`src/rtl/pipe_pkg.sv`:
```
// pipe_pkg
// Shared definitions for the pipeline stage registers of the five-stage CPU:
//   - occupancy state of a two-slot stage, encoded from the slot valid bits
//   - default field widths and reset payload constants
//   - the default-width slot payload layout (stages with other widths declare
//     the same layout locally from their own parameters)
package pipe_pkg;

    localparam int DEF_INSTR_W = 32;
    localparam int DEF_PC_W    = 32;
    localparam int DEF_EXT_W   = 8;

    localparam logic [DEF_PC_W-1:0]    DEF_RESET_PC  = 32'h0000_3000;
    localparam logic [DEF_INSTR_W-1:0] DEF_NOP_INSTR = '0;

    // Values are {main.valid, skid.valid}, so the state is read straight off
    // the slot flops; 2'b01 (skid without main) is unreachable.
    typedef enum logic [1:0] {
        S_EMPTY = 2'b00,
        S_ONE   = 2'b10,
        S_TWO   = 2'b11
    } state_t;

    typedef struct packed {
        logic [DEF_INSTR_W-1:0] instr;
        logic [DEF_PC_W-1:0]    pc;
        logic [DEF_EXT_W-1:0]   ext;
    } payload_t;

endpackage

```
`src/rtl/pipe_slot.sv`:
```
// pipe_slot
// One storage slot of a pipeline stage: a valid bit plus a payload word.
// Ports:
//   clk, reset      - clock and synchronous active-high reset
//   clear           - synchronous return to empty with the default payload
//   load            - capture load_valid / load_data
//   load_valid      - valid bit to capture
//   load_data [W]   - payload to capture
//   valid, data [W] - registered slot contents
// reset and clear have the same effect and take priority over load.
module pipe_slot #(
    parameter int            W            = 1,
    parameter logic [W-1:0]  DEFAULT_DATA = '0
) (
    input  logic         clk,
    input  logic         reset,
    input  logic         clear,
    input  logic         load,
    input  logic         load_valid,
    input  logic [W-1:0] load_data,
    output logic         valid,
    output logic [W-1:0] data
);

    // NOTE: the payload is reset along with the valid bit on purpose: an empty
    // slot must present the NOP/RESET_PC word downstream, never X.
    // NOTE: non-blocking assignments here so every flop samples pre-edge values.
    always_ff @(posedge clk) begin
        if (reset || clear) begin
            valid <= 1'b0;
            data  <= DEFAULT_DATA;
        end else if (load) begin
            valid <= load_valid;
            data  <= load_data;
        end
    end

endmodule

```
`src/rtl/pipe_reg_skid.sv`:
```
// pipe_reg_skid
// Valid/ready pipeline stage register carrying instruction, PC and a sideband
// field. A main slot drives the outputs; a skid slot catches the one beat that
// arrives in the cycle the downstream stalls, so in_ready can come from a flop
// and still sustain one beat per cycle.
// Ports:
//   clk, reset                      - clock, synchronous active-high reset
//   flush                           - synchronous squash of all held beats
//   in_valid, in_ready              - upstream handshake (in_ready registered)
//   in_instr, in_pc, in_ext         - upstream payload
//   out_valid, out_ready            - downstream handshake
//   out_instr, out_pc, out_ext      - head beat payload
//   occupancy [2]                   - beats held (0..2)
module pipe_reg_skid
    import pipe_pkg::*;
#(
    parameter int                 INSTR_W   = DEF_INSTR_W,
    parameter int                 PC_W      = DEF_PC_W,
    parameter int                 EXT_W     = DEF_EXT_W,
    parameter logic [PC_W-1:0]    RESET_PC  = PC_W'(DEF_RESET_PC),
    parameter logic [INSTR_W-1:0] NOP_INSTR = INSTR_W'(DEF_NOP_INSTR)
) (
    input  logic               clk,
    input  logic               reset,
    input  logic               flush,
    input  logic               in_valid,
    output logic               in_ready,
    input  logic [INSTR_W-1:0] in_instr,
    input  logic [PC_W-1:0]    in_pc,
    input  logic [EXT_W-1:0]   in_ext,
    output logic               out_valid,
    input  logic               out_ready,
    output logic [INSTR_W-1:0] out_instr,
    output logic [PC_W-1:0]    out_pc,
    output logic [EXT_W-1:0]   out_ext,
    output logic [1:0]         occupancy
);

    typedef struct packed {
        logic [INSTR_W-1:0] instr;
        logic [PC_W-1:0]    pc;
        logic [EXT_W-1:0]   ext;
    } slot_t;

    localparam int    SLOT_W       = $bits(slot_t);
    localparam slot_t DEFAULT_BEAT = '{instr: NOP_INSTR, pc: RESET_PC, ext: '0};

    slot_t  in_beat;
    slot_t  main_q;
    slot_t  skid_q;
    slot_t  main_src;
    logic   main_valid;
    logic   skid_valid;
    logic   main_load;
    logic   main_clear;
    logic   skid_load;
    logic   skid_clear;
    logic   skid_valid_next;
    logic   in_ready_q;
    logic   acc;
    logic   rel;
    state_t state;

    assign in_beat = '{instr: in_instr, pc: in_pc, ext: in_ext};
    assign state   = state_t'({main_valid, skid_valid});
    assign acc     = in_valid && in_ready_q;
    assign rel     = main_valid && out_ready;

    // NOTE: every output of this block gets a default first, so no path can
    // leave a signal unassigned and infer a latch.
    always_comb begin
        main_load  = 1'b0;
        main_clear = 1'b0;
        skid_load  = 1'b0;
        skid_clear = 1'b0;
        main_src   = in_beat;
        case (state)
            S_EMPTY: begin
                if (acc) main_load = 1'b1;
            end
            S_ONE: begin
                if (acc && rel)  main_load  = 1'b1;
                else if (acc)    skid_load  = 1'b1;
                else if (rel)    main_clear = 1'b1;
            end
            S_TWO: begin
                // in_ready is low here, so only a release can happen.
                if (rel) begin
                    main_load  = 1'b1;
                    main_src   = skid_q;
                    skid_clear = 1'b1;
                end
            end
            default: ;
        endcase
    end

    pipe_slot #(
        .W            (SLOT_W),
        .DEFAULT_DATA (DEFAULT_BEAT)
    ) u_main (
        .clk        (clk),
        .reset      (reset),
        .clear      (flush || main_clear),
        .load       (main_load),
        .load_valid (1'b1),
        .load_data  (main_src),
        .valid      (main_valid),
        .data       (main_q)
    );

    pipe_slot #(
        .W            (SLOT_W),
        .DEFAULT_DATA (DEFAULT_BEAT)
    ) u_skid (
        .clk        (clk),
        .reset      (reset),
        .clear      (flush || skid_clear),
        .load       (skid_load),
        .load_valid (1'b1),
        .load_data  (in_beat),
        .valid      (skid_valid),
        .data       (skid_q)
    );

    // in_ready gets its own flop tracking !skid.valid one edge ahead, so it is
    // a pure register output with no path from out_ready.
    always_comb begin
        skid_valid_next = skid_valid;
        if (flush)           skid_valid_next = 1'b0;
        else if (skid_load)  skid_valid_next = 1'b1;
        else if (skid_clear) skid_valid_next = 1'b0;
    end

    always_ff @(posedge clk) begin
        if (reset) in_ready_q <= 1'b1;
        else       in_ready_q <= !skid_valid_next;
    end

    assign in_ready  = in_ready_q;
    assign out_valid = main_valid;
    assign out_instr = main_q.instr;
    assign out_pc    = main_q.pc;
    assign out_ext   = main_q.ext;
    assign occupancy = {1'b0, main_valid} + {1'b0, skid_valid};

endmodule

```
`config.mk`:
```
export PLATFORM = ihp-sg13g2
export DESIGN_NAME = pipe_reg_skid
export DESIGN_NICKNAME = d
export VERILOG_FILES = /design/src/rtl/pipe_pkg.sv /design/src/rtl/pipe_slot.sv /design/src/rtl/pipe_reg_skid.sv
export SDC_FILE = /design/constraint.sdc
export NUM_CORES = 1
export LEC_CHECK = 0
export ABC_AREA = 1
export BUFFER_PORTS_ARGS = -buffer_cell sg13g2_buf_2
export CAP_MARGIN = 20
export CELL_PAD_IN_SITES_DETAIL_PLACEMENT = 1
export CELL_PAD_IN_SITES_GLOBAL_PLACEMENT = 2
export CORE_AREA = 20 20 158 298
export DETAILED_ROUTE_END_ITERATION = 8
export DIE_AREA = 0 0 178 318
export PLACE_DENSITY_LB_ADDON = 0.1
export SLEW_MARGIN = 20
export SYNTH_ARGS = -nofsm -noshare
export SYNTH_HDL_FRONTEND = slang
export SYNTH_SLANG_ARGS = --single-unit
export TNS_END_PERCENT = 10
```
`constraint.sdc`:
```
create_clock -name clk -period 1.9 [get_ports clk]
set_clock_uncertainty 0.05 [all_clocks]
set_input_delay 0.19 -clock clk [delete_from_list [all_inputs] [get_ports clk]]
set_output_delay 0.19 -clock clk [all_outputs]
set_load 0.01 [all_outputs]
```
==> results by group <==
Critical path
  • CP Max Fanout: 8
  • CP cell instances: nand2_2 > nor2_2 > buf_1 > buf_2 > buf_1 > nor2b_1 > nor3_2 > nor2_1
  • CP Class: reg -> reg
  • Worst path max stage delay: 250 ps
  • Reg2reg path depth: 8
  • Worst EP arrival: 1570 ps
  • CP most frequent cell: buf_1
  • Slowest stage cell, crit path: dfrbpq_1
  • Crit end category: flip-flop
  • Startpoint Class: flip-flop
  • Req. time, crit path: 2110 ps

Layout
  • Antenna diode count: 0
  • Layout cell share with drive strength beyond 1: 0.2228
  • Synthesis-to-layout area growth: 34.00%
  • Cell Count, Final, Fillers Out: 1,427
  • Final net count: 1,493
  • Final-layout fill cell count: 2,624
  • Util after Layout: 0.5230

Synthesis
  • Most common cell in the synthesized netlist: nor2_1
  • Yosys warning count: 1
  • Yosys cell types: 21
  • Post-Synthesis Cells: 959
  • Synth Flop Type: dfrbpq_1
  • Synth area leaders: dfrbpq_1 (49%), nor2_1 (10%), nor2b_1 (8.7%)
  • Synthesized flop and latch total: 147
  • Mean area per synthesized cell: 15.26 um^2
  • Leading area contributor after synthesis: dfrbpq_1
  • Synthesized area: 0.01463 mm^2
  • Commonest cells post-synth: nor2_1 (206), dfrbpq_1 (147), nor2b_1 (141)
  • Top-area cell type share of the netlist area: 0.4921
  • Post-synthesis sequential area ratio: 0.4921

CTS
  • Clock Tree Buf Depth: 3
  • Clock root cell: buf_8
  • TritonCTS clock tree: done
  • Gates resized, CTS repair: 0
  • CTS buffer count: 49
  • Clock-pin slew on the worst setup and hold paths: 30 ps
  • Postcts setup bufs: 0
  • CTS Sinks: 147
  • H-tree depth reported by CTS: 5
  • Clock Latency Late Sink: 380 ps
  • Post-CTS Hold Fix Bufs: 72

Drt
  • Avg Vias per Cell: 4.732
  • Via count: 6,752
  • DRC Markers: 0
  • Drt total wl: 31.13 mm
  • Number of routed nets with antenna violations: 0
  • Routed len/inst: 21.81 um
  • Drt first pass iters: 4
  • First DRT Iteration DRCs: 176

STA
  • Final worst-path cycle share: 0.7198
  • Endpoints failing setup: 0
  • Setup TNS: 0 ps
  • Slew @ Worst Pin: 255.0 ps
  • Max-fanout violation count: 1
  • Fmax: 0.7312 GHz
  • Slew HR: 0.8983
  • RSZ-0062 raised after global routing: no
  • Final Hold Violating Endpoints: 0
  • Crit path time final: 1368 ps
  • Slew Limit Fails: 0

Placed design
  • RePlAce Congestion: 0.5095
  • DP HPWL: 24.56 mm
  • Inst Count DP: 1,293
  • PortBufs: 152

Die
  • DIE AREA: 0.05660 mm^2
  • Die Wd: 178 um
  • # rows: 72
  • Initial Utilization: 0.3903
  • Core Region: 0.03749 mm^2
  • Die height: 318 um
  • Tap cells: 0
  • Ports: 153

GRT
  • GRT Total Usage: 0.07637
  • First-pass GRT wire length: 49.39 mm
  • Initial antenna violation count: 0
  • Pin count of the biggest net entering global routing: 17
  • Vias in the first global route: 7,431
  • Grt ovf: 0

Power and ir drop
  • Maximum vdd ir drop: 64,160 uV
  • PD cells: 438.3 mW/mm^2
  • Lkg Pwr: 1109 nW

Outcome
  • Status: finished, violations left
  • Violated checks: fanout limit

Worst hold path
  • Worst Hold Path Cells: 4
  • Hold Crit Class: in -> reg

Job
  • Max-cap viol count: 0
## worst max-delay path, delay by kind of cell, from the launching register on
kind / cells / cell delay, ps
buffers and inverters: 3 / 510
flip-flops: 1 / 250
AND/OR/NAND/NOR: 5 / 440
## metal layers
layer   vias up  GRT usage  wire [um]
Metal1     3849          -          -
Metal2     2881     0.2019      18180
Metal3       22     0.1124      12850
Metal4        0          0        105
Metal5        -          0          0
## through the flow
stage	hold slack [ps]	setup WS (ps)	cell area [um^2]	power, mW
2_1_floorplan	232.9	907.8	15690	4.737
3_3_place_gp	242.6	549.2	16860	4.892
3_5_place_dp	245.4	511.7	16860	4.898
4_1_cts	63.64	525.6	19610	8.662
5_1_grt	76.40	398.5	19610	8.893
6_report	89.30	532.4	19610	8.594
## final cells by class
cell class,instances,area (um^2),share of cell area
clock inverter,13,70.76,0.003609
inverter,79,448.2,0.02286
timing repair buffer,322,3282,0.1674
tie,147,1067,0.05441
multi-input combinational,670,6035,0.3078
sequential,147,7201,0.3673
clock buffer,49,1504,0.07671
## final timing paths
kind | from | endpoint | slack (ps)
setup / recovery | u_main.valid | u_main.data[68] | 530
hold / removal | reset | u_main.valid | 90
setup reg to reg | u_main.valid | u_main.data[68] | 530
hold reg to reg | u_skid.data[49] | u_skid.data[49] | 250
## cells by family after synthesis
group / after synthesis / synth area share
other: 1 / 0.0004960
and+or+nand+nor: 662 / 0.4071
xor gates and xnor gates: 1 / 0.0009919
AOI/OAI and AO/OA: 7 / 0.004340
buffers and inverters: 141 / 0.09498
DFF: 147 / 0.4921
## cells in the final DEF (no fill, tap or decap), drive strengths merged
| cell | n |
|---|---|
| buf | 299 |
| nor2 | 217 |
| nand2 | 162 |
| dfrbpq | 147 |
| tiehi | 147 |
| nor2b | 142 |
| nor3 | 140 |
| inv | 92 |
| dlygate4sd3 | 72 |
| a21oi | 6 |
| xor2 | 1 |
| nand3 | 1 |
| o21ai | 1 |
## power by group
group | switching, mW | total, mW | internal [mW]
combinational | 0.334 | 0.632 | 0.298
clock | 1.13 | 3.64 | 2.52
sequential | 0.0276 | 4.32 | 4.29
## flip-flops by register name, summed over array words and instances (netlist names)
| signal | flops |
|---|---|
| u_main.data | 72 |
| u_skid.data | 72 |
| in_ready | 1 |
| u_main.valid | 1 |
| u_skid.valid | 1 |
Power figures use the tool's default switching activity.
